**config.mk**
```make
export PLATFORM = asap7
export DESIGN_NAME = conv_mac_datapath
export DESIGN_NICKNAME = d
export VERILOG_FILES = /design/src/rtl/conv_mac_datapath_pkg.sv /design/src/rtl/conv_mac_datapath_mem.sv /design/src/rtl/conv_mac_datapath.sv
export SDC_FILE = /design/constraint.sdc
export NUM_CORES = 1
export LEC_CHECK = 0
export ABC_AREA = 1
export BUFFER_PORTS_ARGS = -buffer_cell BUFx2_ASAP7_75t_R
export CORE_ASPECT_RATIO = 0.9
export CORE_UTILIZATION = 67
export CORNER = TC
export DETAILED_ROUTE_END_ITERATION = 10
export GPL_ROUTABILITY_DRIVEN = 1
export PLACE_DENSITY = 0.88
export SLEW_MARGIN = 20
export SYNTH_ARGS = -nofsm -noshare
export SYNTH_HDL_FRONTEND = slang
export SYNTH_SLANG_ARGS = --single-unit
```
**constraint.sdc**
```tcl
# times in ps, capacitances in fF
create_clock -name clk -period 1370 [get_ports clk]
set_input_delay 137 -clock clk [delete_from_list [all_inputs] [get_ports clk]]
set_output_delay 137 -clock clk [all_outputs]
set_load 2 [all_outputs]
```
**src/rtl/conv_mac_datapath_pkg.sv**
```systemverilog
// rtl/conv_mac_datapath_pkg.sv - shared sizes and types for the convolution MAC datapath
package conv_pkg;
  localparam int T                = 8;
  localparam int X_MEM_SIZE       = 8;
  localparam int F_MEM_SIZE       = 4;
  localparam int X_MEM_ADDR_WIDTH = 3;
  localparam int F_MEM_ADDR_WIDTH = 2;
  localparam int Y_WIDTH          = 18;

  typedef enum logic [1:0] {IDLE, CALC, OUT} conv_state_t;
  typedef logic signed [T-1:0] sample_t;
endpackage

```
**src/rtl/conv_mac_datapath_mem.sv**
```systemverilog
// rtl/conv_mac_datapath_mem.sv - single-port-write, registered-read memory
// Read is read-first: a same-edge write to the read address returns the old word.
module conv_mem #(
  parameter int DEPTH = 8,
  parameter int WIDTH = 8,
  parameter int AW    = 3
) (
  input  logic             clk,
  input  logic             wr_en,
  input  logic [AW-1:0]    wr_addr,
  input  logic [WIDTH-1:0] wr_data,
  input  logic [AW-1:0]    rd_addr,
  output logic [WIDTH-1:0] rd_data
);
  logic [WIDTH-1:0] mem_q [DEPTH];
  logic [WIDTH-1:0] rd_data_q;

  always_ff @(posedge clk) begin
    if (wr_en) mem_q[wr_addr] <= wr_data;
    rd_data_q <= mem_q[rd_addr];
  end

  assign rd_data = rd_data_q;
endmodule

```
**src/rtl/conv_mac_datapath.sv**
```systemverilog
// rtl/conv_mac_datapath.sv - x/f sample memories and sequential MAC producing one y per request
module conv_mac_datapath
  import conv_pkg::*;
#(
  parameter int T_W          = conv_pkg::T,
  parameter int X_SIZE       = conv_pkg::X_MEM_SIZE,
  parameter int F_SIZE       = conv_pkg::F_MEM_SIZE,
  parameter int X_AW         = conv_pkg::X_MEM_ADDR_WIDTH,
  parameter int F_AW         = conv_pkg::F_MEM_ADDR_WIDTH,
  parameter int Y_W          = conv_pkg::Y_WIDTH
) (
  input  logic                  clk,
  input  logic                  reset,
  input  logic signed [T_W-1:0] s_data_in_x,
  input  logic                  x_wr_en,
  input  logic [X_AW-1:0]       x_wr_addr,
  input  logic signed [T_W-1:0] s_data_in_f,
  input  logic                  s_valid_f,
  output logic                  s_ready_f,
  input  logic                  f_clear,
  input  logic                  calc_start,
  input  logic [X_AW-1:0]       calc_base,
  output logic                  calc_busy,
  output logic signed [Y_W-1:0] m_data_out_y,
  output logic                  m_valid_y,
  input  logic                  m_ready_y
);
  localparam logic [F_AW:0] F_FULL = (F_AW+1)'(F_SIZE);
  localparam int EXT = Y_W - 2*T_W;

  conv_state_t           state_q;
  logic [F_AW:0]         f_count_q, f_count_d, cyc_q;
  logic                  f_loaded_q, s_ready_f_q, busy_q, m_valid_q, f_fire;
  logic [X_AW-1:0]       base_q, x_rd_addr;
  logic [F_AW-1:0]       f_rd_addr;
  logic signed [T_W-1:0] x_rd, f_rd;
  logic signed [2*T_W-1:0] prod;
  logic signed [Y_W-1:0] acc_q, acc_d, y_q;

  conv_mem #(.DEPTH(X_SIZE), .WIDTH(T_W), .AW(X_AW)) u_x_mem (
    .clk(clk), .wr_en(x_wr_en), .wr_addr(x_wr_addr), .wr_data(s_data_in_x),
    .rd_addr(x_rd_addr), .rd_data(x_rd)
  );

  conv_mem #(.DEPTH(F_SIZE), .WIDTH(T_W), .AW(F_AW)) u_f_mem (
    .clk(clk), .wr_en(f_fire), .wr_addr(f_count_q[F_AW-1:0]), .wr_data(s_data_in_f),
    .rd_addr(f_rd_addr), .rd_data(f_rd)
  );

  assign f_fire = s_valid_f && s_ready_f_q;

  // Read j is issued on CALC cycle j; its product lands in the accumulator one cycle later.
  always_comb begin
    f_rd_addr = cyc_q[F_AW-1:0];
    x_rd_addr = base_q + X_AW'(cyc_q[F_AW-1:0]);
    prod      = x_rd * f_rd;
    acc_d     = acc_q + $signed({{EXT{prod[2*T_W-1]}}, prod});
    f_count_d = f_count_q;
    if (state_q == IDLE && f_clear) f_count_d = '0;
    else if (f_fire)                f_count_d = f_count_q + 1'b1;
  end

  always_ff @(posedge clk) begin
    if (reset) begin
      state_q     <= IDLE;
      f_count_q   <= '0;
      f_loaded_q  <= 1'b0;
      s_ready_f_q <= 1'b0;
      busy_q      <= 1'b0;
      m_valid_q   <= 1'b0;
      y_q         <= '0;
      acc_q       <= '0;
      cyc_q       <= '0;
      base_q      <= '0;
    end else begin
      f_count_q  <= f_count_d;
      f_loaded_q <= (f_count_d == F_FULL);
      case (state_q)
        IDLE: begin
          s_ready_f_q <= (f_count_d < F_FULL);
          if (calc_start && f_loaded_q) begin
            state_q     <= CALC;
            base_q      <= calc_base;
            cyc_q       <= '0;
            acc_q       <= '0;
            busy_q      <= 1'b1;
            s_ready_f_q <= 1'b0;
          end
        end
        CALC: begin
          s_ready_f_q <= 1'b0;
          cyc_q       <= cyc_q + 1'b1;
          if (cyc_q != '0) acc_q <= acc_d;
          if (cyc_q == F_FULL) begin
            state_q   <= OUT;
            m_valid_q <= 1'b1;
            y_q       <= acc_d;
          end
        end
        OUT: begin
          s_ready_f_q <= 1'b0;
          if (m_ready_y) begin
            state_q     <= IDLE;
            m_valid_q   <= 1'b0;
            busy_q      <= 1'b0;
            s_ready_f_q <= (f_count_q < F_FULL);
          end
        end
        default: state_q <= IDLE;
      endcase
    end
  end

  assign s_ready_f    = s_ready_f_q;
  assign calc_busy    = busy_q;
  assign m_valid_y    = m_valid_q;
  assign m_data_out_y = y_q;
endmodule

```
-- Yosys cells after proc, flatten, opt, wreduce, memory -nomap -nowiden
Memories as Yosys holds them, arrays and structs flattened. A register that Yosys moved wholly into a read port is not among the register bits.
Cells that the tools add are included.
- add/subtract/negate cells: 4
- multipliers: 1
- $lt $le $gt $ge: 2
- equality and inequality tests: 8
- muxes and demuxes: 23
- reductions and logical operators: 16
- operator list (cell ; number):
    18-bit two-way mux ; 2
    18-bit case mux with 2 select lines ; 1
    18-bit by 16-bit adder with 18-bit output ; 1
    8-bit by 8-bit multiplier with 16-bit output ; 1
    3-bit AND reduction ; 4
    1-bit two-way mux ; 9
    3-bit two-way mux ; 3
    3-bit by 1-bit adder with 3-bit output, second input constant ; 2
    3-bit == test, second input constant ; 2
    3-bit < comparator, second input constant ; 2
    2-bit two-way mux ; 3
    2-bit inequality test, second input constant ; 3
    2-bit case mux with 3 select lines ; 1
    3-bit case mux with 2 select lines ; 1
    2-bit AND reduction ; 3
    2-bit nonzero test ; 3
    3-bit nonzero test ; 2
    1-bit case mux with 2 select lines ; 2
    3-bit by 2-bit adder with 3-bit output ; 1
    1-bit logical AND ; 3
    1-bit case mux with 3 select lines ; 1
    2-bit by 1-bit == test with 1-bit output, second input constant ; 1
    2-bit == test, second input constant ; 1
    2-bit zero test ; 1
    2-bit by 1-bit inequality test with 1-bit output, second input constant ; 1
- register bits: 51
- RAM bits: 96
- input bits: 29
- output and inout bits: 21
- logic and storage cells: 66
- memories kept: 2
- memory list (name ; depth ; bits a word ; rd ports ; clocked after Yosys merged registers in ; write ports ; RTL line ; source):
    u_x_mem.mem_q ; 8 ; 8 ; 1 ; 1 ; 1 ; conv_mac_datapath_mem.sv:15 ; logic [WIDTH-1:0] mem_q [DEPTH];
    u_f_mem.mem_q ; 4 ; 8 ; 1 ; 1 ; 1 ; conv_mac_datapath_mem.sv:15 ;

-- Depth between registers and ports, before layout
Gate-level depths: netlist of run 1.
- word-level depth: 6
- gate-level depth with buffers: 23
- depth with buffers taken out: 21

-- By module
Synthesis of run 1 repeated with hierarchy kept, for this count alone.
- cells, all modules: 1352
- area total of the unflattened synthesis: 165.410 sq um
- by module, submodules not included (module ; instances ; cells each ; area an instance (sq um) ; sequential area each (sq um)):
    conv_mac_datapath ; 1 ; 699 ; 82.435 ; 14.872
    conv_mem at u_x_mem ; 1 ; 406 ; 51.263 ; 20.995
    conv_mem at u_f_mem ; 1 ; 247 ; 31.712 ; 11.664

-- Worst setup path after synthesis of run 1
OpenSTA, ideal clock, no wires.
- path type: register to register
- start: reg u_f_mem.rd_data_q[1] (netlist: u_f_mem.rd_data[1]) (read register of u_f_mem.mem_q)
- end: reg acc_q[17]
- library setup time: 21.5 ps
- arrival: 663.3 ps
- data required time: 1348.5 ps
- slack: 685.2 ps
- cell stages (with the launch flop): 20
- path buffers: 1
- clock period less this slack: 684.8 ps
- cell sequence: DFFHQNx1 -> INVx2 -> NAND2x2 -> NAND2x1 -> BUFx2 -> INVx1 -> AO21x1 -> FAx1 -> XOR2x2 -> FAx1 -> XOR2x2 -> XOR2x2 -> NOR2x1 -> NAND2x1 -> NOR3x1 -> NOR2x1 -> INVx1 -> NOR2x1 -> OAI21x1 -> AOI21x1
- cells in the longest elaborated chain, start to end: 4
- RTL lines (item ; RTL line ; source):
    from (decl) ; conv_mac_datapath_mem.sv:16 ; logic [WIDTH-1:0] rd_data_q;
    8-bit by 8-bit multiplier with 16-bit output ; conv_mac_datapath.sv:56 ; prod = x_rd * f_rd;
    18-bit by 16-bit adder with 18-bit output ; conv_mac_datapath.sv:57 ; acc_d = acc_q + $signed({{EXT{prod[2*T_W-1]}}, prod});
    18-bit two-way mux ; conv_mac_datapath.sv:93 ; if (cyc_q != '0) acc_q <= acc_d;
    18-bit case mux with 2 select lines ; conv_mac_datapath.sv:78 ; case (state_q)
    to (signal assigned) ; conv_mac_datapath.sv:72 ; acc_q <= '0;
    to (signal assigned) ; conv_mac_datapath.sv:85 ; acc_q <= '0;
    to (signal assigned) ; conv_mac_datapath.sv:93 ;
    to (decl) ; conv_mac_datapath.sv:38 ; logic signed [Y_W-1:0] acc_q, acc_d, y_q;
Every way passes these cells. The select of a mux whose other input is x is not followed.
A chain may end at the register's enable or synchronous reset.

-- Worst setup path in the final report of run 1
- start: reg u_x_mem.rd_data_q[7] (netlist: u_x_mem.rd_data[7]) (read register of u_x_mem.mem_q)
- end: reg acc_q[17]
- cells in the longest elaborated chain, start to end: 4
- RTL lines (item ; RTL line):
    from (decl) ; conv_mac_datapath_mem.sv:16
    8-bit by 8-bit multiplier with 16-bit output ; conv_mac_datapath.sv:56
    18-bit by 16-bit adder with 18-bit output ; conv_mac_datapath.sv:57
    18-bit two-way mux ; conv_mac_datapath.sv:93
    18-bit case mux with 2 select lines ; conv_mac_datapath.sv:78
Every way passes these cells. The select of a mux whose other input is x is not followed.

==> metrics.md, run 1 <==
| Metric | Value |
|---|---|
| Routed length per instance | between 2 and 2.5 microns |
| Hold WC Path Type | reg -> reg |
| Cells after Synth | 1206 |
| ANT nets after route | 0 |
| Hold buffers post-CTS | 0 |
| DRC | 0 |
| Row count | 52 |
| Worst setup SP type | flip-flop |
| Max Fanout on Critical Path | 11 |
| Critical path class | reg -> reg |
| Most common cell after layout, fill and taps aside | INVx1 |
| CP max stage delay | around 110 ps |
| Longest Clk Path Bufs | 2 |
| Max-cap violations | 0 |
| Status | complete, no violations |
| Worst r2r path cells | 17 |
| Setup violators final | 0 |
| Crit path time final | 789 ps |
| Iter 0 DRT Violations | 206 |
| Fmax | around 1300 MHz |
| Synth Flop Type | DFFHQNx1 |
| Inserted Clock Buffers | 17 |
| RR Startpoint | u_x_mem.rd_data[7] |
| Worst-Skew Late Latency | between 80 and 90 ps |
| Worst setup EP type | flip-flop |
| Clock transition at the registers of the reported paths | around 20 ps |
| RSZ-0062 raised after global routing | no |
| Core area | 220 sq um |
| Setup TNS | 0 ps |
| Share of cells above drive strength 1 | approximately 22% |
| Syn Area/Cell | 0.123 sq um |
| RePlAce Congestion | between 0.6 and 0.7 |
| Clk sink count | 163 |
| Slew Limit Fails | 0 |
| I/O Buffers | just under 50 |
| #FFs+latches synth | around 160 |
| Hold Path Depth | 2 |
| Crit path DAT | 858 ps |
| CTS tree | built |
| Reg-to-Reg End | acc_q[17] |
| Reg2Reg Setup Slack | roughly 580 ps |
| Post-synth ARST share | 0% |
| Pre-antenna DRT Iters | 4 |
| Final wirelength | about 2700 microns |
| Num ports | 50 |
| H-Tree Level Count | 4 |
| Die area | about 290 sq um |
| Syn_nets | approximately 1300 |
| Die height | around 16 microns |
| Vias in the first global route | ~9000 |
| Layout area overhead | 6.47% |
| Final Cycle Share | around 58% |
| Commonest cells after routing, fill and taps aside | INVx1, DFFHQNx1, NAND2x1, AO21x1, NOR2x1 |
| Worst-Margin Slew | 240 ps |
| Total vias in the final route | just under 10000 |
| Synth warnings | 1 |
| CP max stage cell | FAx1 |
| Worst Hold End | u_x_mem.mem_q[7][7] |
| Worst Hold Launch | u_x_mem.mem_q[7][7] |
| Final hold violations | 0 |
| Tot GR Track Use | between 10% and 20% |
| Relative max-transition margin | around a quarter |
| Seq/Total Area, Yosys | around a third |
| Post-Syn Area | ~150 sq um |
| Synth unique cells | 32 |
| Die width | around 18 microns |
| Setup Buffers After CTS | 0 |
| GRT Residual Overflow | 0 |
| Final net count | 1316 |
| CTS resizes | 0 |
| Starting density of the core | a little under 70% |
| Detailed Place HPWL | 1960 microns |
| # diodes | 0 |
| CP Data Required Time | roughly 1400 ps |
| First-pass GRT wire length | 4400 microns |
| CTS Root Cell | BUFx4 |
| Largest net degree at the start of global routing | 34 |
| CP Cell Sequence | AOI21x1, NAND2x1, INVx1, AO21x1, FAx1, XOR2x2, FAx1, XOR2x2, XOR2x2, NOR2x1, NAND2x1, NOR3x1, NOR2x1, INVx1, NOR2x1, OAI21x1, AOI21x1 |
| Clock Skews | 6.81 ps |
| Vias/cell | around 7.3 |
-- per-layer routing --
layer | share of wire (%) | track usage (%) | vias to the layer above | wire length (microns)
M1 | - | - | 3696 | -
M2 | 37 | 27.3 | 5450 | 993
M3 | 52 | 24.7 | 596 | 1390
M4 | 10 | 2.66 | 47 | 267
M5 | 1.1 | 1.67 | 2 | 29
M6 | 0 | 0 | 0 | 0
M7 | 0 | 0 | - | 0
-- registers in the layout (all words and copies together), names as in the netlist --
signal           count
acc_q               18
u_f_mem.rd_data      8
u_x_mem.mem_q       64
m_data_out_y        18
u_x_mem.rd_data      8
f_count_q            3
state_q              2
cyc_q                3
m_valid_y            1
u_f_mem.mem_q       32
f_loaded_q           1
calc_busy            1
s_ready_f            1
base_q               3
-- cells by family after synthesis --
family          synth area share [%]
fa+ha+maj                       9.16
compound gates                  22.3
buf+inv                         8.31
simple gates                    21.2
flops                           32.0
xor+xnor                        6.98
-- how the worst max path moves through the flow --
stage	slack (ps)	start	endpoint
2_1_floorplan	685	u_f_mem.rd_data[1]	acc_q[17]
3_3_place_gp	620	u_x_mem.rd_data[7]	m_data_out_y[17]
3_5_place_dp	603	u_x_mem.rd_data[7]	m_data_out_y[17]
4_1_cts	587	u_x_mem.rd_data[7]	acc_q[17]
5_1_grt	547	u_x_mem.rd_data[7]	acc_q[17]
6_report	581	u_x_mem.rd_data[7]	acc_q[17]
-- cell usage after synthesis (9+ instances only) --
cell type,instances,area [sq um]
AOI21x1,54,6.30
OA21x2,82,8.37
AND2x2,25,2.19
XNOR2x2,11,1.76
NOR2x1,122,10.7
OR3x1,13,1.14
INVx1,164,7.17
OA211x2,9,1.05
DFFHQNx1,163,47.5
FAx1,66,13.5
AO21x1,154,13.5
AND3x1,19,1.66
BUFx2,43,3.13
XOR2x2,46,7.38
OAI21x1,18,2.10
AO32x1,12,1.40
NAND2x1,158,13.8
-- metrics by stage --
step                util, %  area [sq um]  setup slack, ps  hold WS [ps]  std cells
floorplan                 -           148              685          63.4       1206
global placement       68.5           151              620          64.6       1306
detailed placement     68.5           151              603          64.6       1306
CTS                    71.9           158              587          64.8       1338
global route           71.9           158              547          65.7       1338
finish                 71.9           158              581          64.9       1338
-- layout make-up --
class,instances,area [sq um]
Clock buffer,19,3.92
Inverter,173,7.74
Fill cell,1064,61.8
Sequential cell,163,47.5
Multi-Input combinational cell,815,88.6
Timing Repair Buffer,51,3.75
Tap cell,104,3.03
Clock inverter,13,3.50
-- critical path: cells and delay by family (launching register included) --
kind | cells | cell delay (ps)
AOI/OAI and AO/OA | 4 | 117
xor gates and xnor gates | 3 | 143
adders and majority gates | 2 | 178
buffers and inverters | 2 | 62
DFF | 1 | 102
and+or+nand+nor | 6 | 164
Power of run 1 is left out: the tool's default activity adds up to more than one toggle a clock period on the data nets, which glitch-free logic cannot reach.
==> run 2: changes to the inputs <==
--- a/config.mk
+++ b/config.mk
@@ -8,11 +8,11 @@
 export ABC_AREA = 1
 export BUFFER_PORTS_ARGS = -buffer_cell BUFx2_ASAP7_75t_R
 export CORE_ASPECT_RATIO = 0.9
-export CORE_UTILIZATION = 67
+export CORE_UTILIZATION = 62
 export CORNER = TC
 export DETAILED_ROUTE_END_ITERATION = 10
 export GPL_ROUTABILITY_DRIVEN = 1
-export PLACE_DENSITY = 0.88
+export PLACE_DENSITY = 0.82
 export SLEW_MARGIN = 20
 export SYNTH_ARGS = -nofsm -noshare
 export SYNTH_HDL_FRONTEND = slang
==> constraint.sdc (replaced) <==
# times in ps, capacitances in fF
create_clock -name clk -period 789 [get_ports clk]
set_input_delay 78.9 -clock clk [delete_from_list [all_inputs] [get_ports clk]]
set_output_delay 78.9 -clock clk [all_outputs]
set_load 2 [all_outputs]
==> run 2 against run 1 <==
Against the previous run:
- clock skew rose by 0.84 ps
- routed wire length fell by 2.5%
- non-clock buffer count rose by 10
- critical path depth fell by 1
- count of clock-buffer cells in the layout fell by 1
- utilization fell by 4.6 points
- cell count rose by 1.0%
==> metrics.md, run 2 (same netlist as run 1, synthesis figures left out) <==
| Metric | Value |
|---|---|
| Final net count | between 1000 and 1500 |
| Tot GR Track Use | approximately a tenth |
| RePlAce Congestion | roughly 0.56 |
| Hold WC Path Type | in -> reg |
| Area of the multi-input gates | between 80 and 90 sq um |
| Worst-Skew Late Latency | roughly 90 ps |
| Iter 0 DRT Violations | approximately 210 |
| Worst-Margin Slew | between 200 and 250 ps |
| Final wirelength | 2610 microns |
| Hold_ws | ~14 ps |
| CP Data Required Time | between 800 and 900 ps |
| Row count | 54 |
| I/O Buffers | slightly below 50 |
| Setup TNS | 0 ps |
| Hold buffers post-CTS | 0 |
| Max-cap violations | 0 |
| ANT nets after route | 0 |
| Final hold violations | 0 |
| Die height | 16.7 microns |
| Routed length per instance | approximately 1.9 microns |
| Setup Buffers After CTS | 0 |
| Worst setup EP type | flip-flop |
| Critical path class | reg -> reg |
| CTS Root Cell | BUFx4 |
| Crit path DAT | 803 ps |
| Largest net degree at the start of global routing | 34 |
| Num ports | 50 |
| Core area | 237 sq um |
| Worst setup SP type | flip-flop |
| GRT Residual Overflow | 0 |
| DRC | 0 |
| Share of cells above drive strength 1 | between 20% and 30% |
| H-Tree Level Count | 4 |
| Crit path time final | about 730 ps |
| Final Cycle Share | 92.7% |
| Clock transition at the registers of the reported paths | about 22 ps |
| Inserted Clock Buffers | 17 |
| Detailed Place HPWL | approximately 1900 microns |
| Clock Skews | about 7.7 ps |
| Starting density of the core | a little over three fifths |
| FILL cells | roughly 1200 |
| Fmax | 1370 MHz |
| Longest Clk Path Bufs | 2 |
| Total vias in the final route | 9591 |
| Max Fanout on Critical Path | 5 |
| Number of flip-flops in the largest register | 64 |
| Commonest cells after routing, fill and taps aside | INVx1, DFFHQNx1, NAND2x1, AO21x1, NOR2x1 |
| Vias/cell | 7.09 |
| Vias in the first global route | approximately 8800 |
| Pre-antenna DRT Iters | 4 |
| Die width | ~18 microns |
| RSZ-0062 raised after global routing | no |
| Layout area overhead | 7.39% |
| Biggest regs | u_x_mem.mem_q x64, u_f_mem.mem_q x32 |
| Clk sink count | between 150 and 200 |
| Setup violators final | 0 |
| # diodes | 0 |
| Relative max-transition margin | 30.7% |
| Die area | 305 sq um |
| Top reg by flops | u_x_mem.mem_q |
| CTS resizes | 0 |
| Status | complete, no violations |
| Most common cell after layout, fill and taps aside | INVx1 |
| Slew Limit Fails | 0 |
| Register Area | between 40 and 50 sq um |
| First-pass GRT wire length | about 4300 microns |
| CTS tree | built |
## run 2: path summary, 6_finish.rpt
check	start	endpoint	slack, ps	cells after the start
worst min register to register	u_x_mem.mem_q[5][6]	u_x_mem.mem_q[5][6]	65	2
worst max-delay path	u_x_mem.rd_data[5]	acc_q[12]	58	16
worst max register to register	u_x_mem.rd_data[5]	acc_q[12]	58	16
worst min-delay path	s_data_in_f[5]	u_f_mem.mem_q[3][5]	14	2
## run 2: cell type report
class,count,share of cell area [%]
Inverter,173,4.86
Clock buffer,18,2.39
Tap cell,108,1.98
Timing Repair Buffer,61,2.90
Sequential cell,163,29.8
Clock inverter,14,2.51
Multi-Input combinational cell,815,55.6
## run 2: critical path, stage by stage (launching register included)
cell and delay [ps]:
DFFHQNx1 70, INVx1 37, NAND2x1 30, FAx1 70, FAx1 56, INVx1 20, FAx1 39, INVx1 19
FAx1 79, FAx1 75, INVx1 40, FAx1 47, NAND3x1 46, AND3x1 34, NOR2x1 16, NOR2x1 12
OA21x2 24
## run 2: through the flow
stage / area [sq um] / setup WS [ps] / instances / utilization [%]
5_1_grt: 159 / 17.9 / 1352 / 67.3
2_1_floorplan: 148 / 104 / 1206 / -
4_1_cts: 159 / 56.2 / 1352 / 67.3
3_3_place_gp: 152 / 72.0 / 1320 / 64.0
3_5_place_dp: 152 / 57.0 / 1320 / 64.0
6_report: 159 / 57.8 / 1352 / 67.3
## run 2: layer usage
metal,track usage (%),vias to the layer above,wire (microns),share of wire [%]
M6,0,0,0,0
M4,2.44,37,254,9.7
M7,0,-,0,0
M5,1.57,0,33,1.3
M1,-,3715,-,-
M3,21.7,520,1310,50
M2,26.3,5319,1010,39
Power of run 2 is left out for the same reason.
==> run 3: changes to the inputs <==
--- a/config.mk
+++ b/config.mk
@@ -5,15 +5,17 @@
 export SDC_FILE = /design/constraint.sdc
 export NUM_CORES = 1
 export LEC_CHECK = 0
-export ABC_AREA = 1
 export BUFFER_PORTS_ARGS = -buffer_cell BUFx2_ASAP7_75t_R
 export CORE_ASPECT_RATIO = 0.9
 export CORE_UTILIZATION = 62
 export CORNER = TC
 export DETAILED_ROUTE_END_ITERATION = 10
 export GPL_ROUTABILITY_DRIVEN = 1
+export GPL_TIMING_DRIVEN = 0
 export PLACE_DENSITY = 0.82
 export SLEW_MARGIN = 20
 export SYNTH_ARGS = -nofsm -noshare
 export SYNTH_HDL_FRONTEND = slang
+export SYNTH_HIERARCHICAL = 1
+export SYNTH_MINIMUM_KEEP_SIZE = 0
 export SYNTH_SLANG_ARGS = --single-unit
==> run 3 against run 2 <==
Against the previous run:
- count of clock-buffer cells in the layout is 2 higher
- via count is 6.2% higher
- cell count up 5.0%
- synthesized cell count rose by 1.7%
- largest cell class unchanged
- die area increased by 2.1%
- clock skew down 1.3 ps
- global-route usage rose by 0.49 points
- worst hold slack better by 6.4 ps
- highest routed layer unchanged
- sequential share of layout area fell by 1.1 points
- non-clock buffer count rose by 58
==> metrics.md, run 3 <==
| Metric | Value |
|---|---|
| Status | complete, no violations |
| Syn Area/Cell | 0.124 sq um |
| Largest net degree at the start of global routing | 17 |
| Hold WC Path Type | in -> reg |
| Fmax | between 1000 and 1500 MHz |
| Die area | just over 300 sq um |
| DRC | 0 |
| ANT nets after route | 0 |
| Top reg by flops | u_x_mem/mem_q |
| Syn_nets | around 1300 |
| Vias/cell | 7.17 |
| Reg2Reg Setup Slack | roughly 22 ps |
| Synth unique cells | 39 |
| Hold buffers post-CTS | 0 |
| Cells after Synth | 1226 |
| Inserted Clock Buffers | 17 |
| Vias in the first global route | 9416 |
| Slew Limit Fails | 0 |
| # diodes | 0 |
| Seq/Total Area, Yosys | between 30% and 40% |
| Wire length on M4 | 328 microns |
| Highest Signal Layer | M5 |
| Num ports | 50 |
| Detailed Place HPWL | 2200 microns |
| Worst r2r path cells | 19 |
| CTS Root Cell | BUFx4 |
| Post-Syn Area | 152 sq um |
| Synth warnings | 34 |
| Total vias in the final route | between 10000 and 15000 |
| Die width | 18.5 microns |
| Clock transition at the registers of the reported paths | 18 ps |
| Share of cells above drive strength 1 | between 30% and 40% |
| Final wirelength | about 2900 microns |
| Layout area overhead | 8.74% |
| RR Startpoint | u_x_mem/rd_data[7] |
| Synth Flop Type | DFFHQNx1 |
| Crit path DAT | 846 ps |
| Crit path time final | between 700 and 800 ps |
| First-pass GRT wire length | between 4000 and 5000 microns |
| Final Cycle Share | a little over nine tenths |
| Relative max-transition margin | 50.4% |
| I/O Buffers | 47 |
| Pre-antenna DRT Iters | 4 |
| Setup TNS | 0 ps |
| Top cells by area, synth | DFFHQNx1, FAx1, NAND2x1 |
| M3 WL | ~1400 microns |
| RePlAce Congestion | 0.599 |
| #FFs+latches synth | 163 |
| Worst-Margin Slew | 159 ps |
| Final worst setup slack | 22.4 ps |
| Commonest cells post-synth | INVx1, DFFHQNx1, NAND2x1 |
| Tot GR Track Use | between 10% and 20% |
| Core area | ~240 sq um |
| Iter 0 DRT Violations | 236 |
| CTS tree | built |
| Post-synth ARST share | 0% |
| Worst setup SP type | flip-flop |
| Clk sink count | between 150 and 200 |
| Biggest regs | u_x_mem/mem_q x64, u_f_mem/mem_q x32 |
| Placed cell area | 159 sq um |
| Final net count | ~1400 |
| Synth area leader | DFFHQNx1 |
| Max Fanout on Critical Path | 10 |
| Die height | around 17 microns |
| Number of flip-flops in the largest register | 64 |
| Final hold violations | 0 |
| Row count | 54 |
| Critical Path Source | u_x_mem/rd_data[7] |
| Top-area cell type share of the netlist area | 31.3% |
| Final Cell Area | 165 sq um |
| Worst-Skew Late Latency | around 86 ps |
| H-Tree Level Count | 4 |
| Most common cell after layout, fill and taps aside | INVx1 |
| Count leader, synth | INVx1 |
| GRT Residual Overflow | 0 |
| Commonest cells after routing, fill and taps aside | INVx1, DFFHQNx1, NAND2x1, AO21x1, NOR2x1 |
| Layout Utilization | roughly 70% |
| Clock Skews | 6.32 ps |
| Max-cap violations | 0 |
| Longest Clk Path Bufs | 2 |
| CP Data Required Time | slightly below 900 ps |
| Setup violators final | 0 |
| Worst setup EP type | flip-flop |
| Place WS | -33.5 ps |
| Starting density of the core | between 60% and 70% |
| M2 Wirelength | about 1100 microns |
| Critical Path End | acc_q[14] |
| Critical path class | reg -> reg |
| Reg-to-Reg End | acc_q[14] |
| Routed length per instance | 2.01 microns |
[run 3: kinds of logic (layout without fill, tap and decap cells)]
logic type      after synthesis  after routing  share of synthesized area, %
flops                       163            163                          31.3
xor+xnor                     71             71                          7.59
buf+inv                     276            361                          11.1
compound gates              271            271                          18.5
fa+ha+maj                    80             80                          10.1
simple gates                365            365                          21.5
[run 3: final cells by class]
class	count	area, sq um
tap	108	3.15
clock buffer	20	3.81
multi-input combinational	787	87.6
buffer	66	7.79
clock inverter	12	2.19
inverter	210	9.29
timing repair buffer	53	3.95
fill	1254	74.9
sequential	163	47.5
[run 3: worst min-delay path by stage]
stage               startpoint                   to  slack, ps  cells past startpoint
3_5_place_dp   m_data_out_y[8]      m_data_out_y[8]         59                      1
5_1_grt         s_data_in_f[4]  u_f_mem/mem_q[3][4]         16                      2
4_1_cts         s_data_in_f[3]  u_f_mem/mem_q[3][3]         19                      2
3_3_place_gp   m_data_out_y[8]      m_data_out_y[8]         60                      1
6_report        s_data_in_f[3]  u_f_mem/mem_q[3][3]         21                      2
2_1_floorplan  m_data_out_y[8]      m_data_out_y[8]         56                      1
[run 3: routing by layer]
| layer | up-vias | GRT usage [%] |
|---|---|---|
| M2 | 5564 | 28.1 |
| M6 | 0 | 0 |
| M5 | 0 | 1.83 |
| M4 | 57 | 2.44 |
| M1 | 3903 | - |
| M3 | 657 | 22.0 |
| M7 | - | 0 |
[run 3: per-stage QoR]
stage | cells | hold WS [ps]
global route | 1419 | 16.4
floorplan | 1226 | 56.5
CTS | 1416 | 19.0
detailed placement | 1381 | 59.2
finish | 1419 | 20.7
global placement | 1381 | 60.2
[run 3: timing repair]
item / CTS / global route
pin swaps: 6 / 4
setup buffers: 3 / 3
setup endpoints to repair: 12 / 12
hold endpoints to repair: 0 / 0
gates resized for setup: 7 / 2
[run 3: critical path, cell delays in order (launching register included)]
cell	delay [ps]
DFFHQNx1	50
INVx1	13
BUFx2	35
NAND2x1	28
FAx1	71
FAx1	55
INVx1	22
FAx1	42
INVx1	20
FAx1	63
FAx1	91
INVx1	29
FAx1	39
OA21x2	29
OA21x2	24
OA21x2	25
OAI21x1	22
OA21x2	29
XNOR2x2	38
AO32x1	31
Power of run 3 is left out for the same reason.
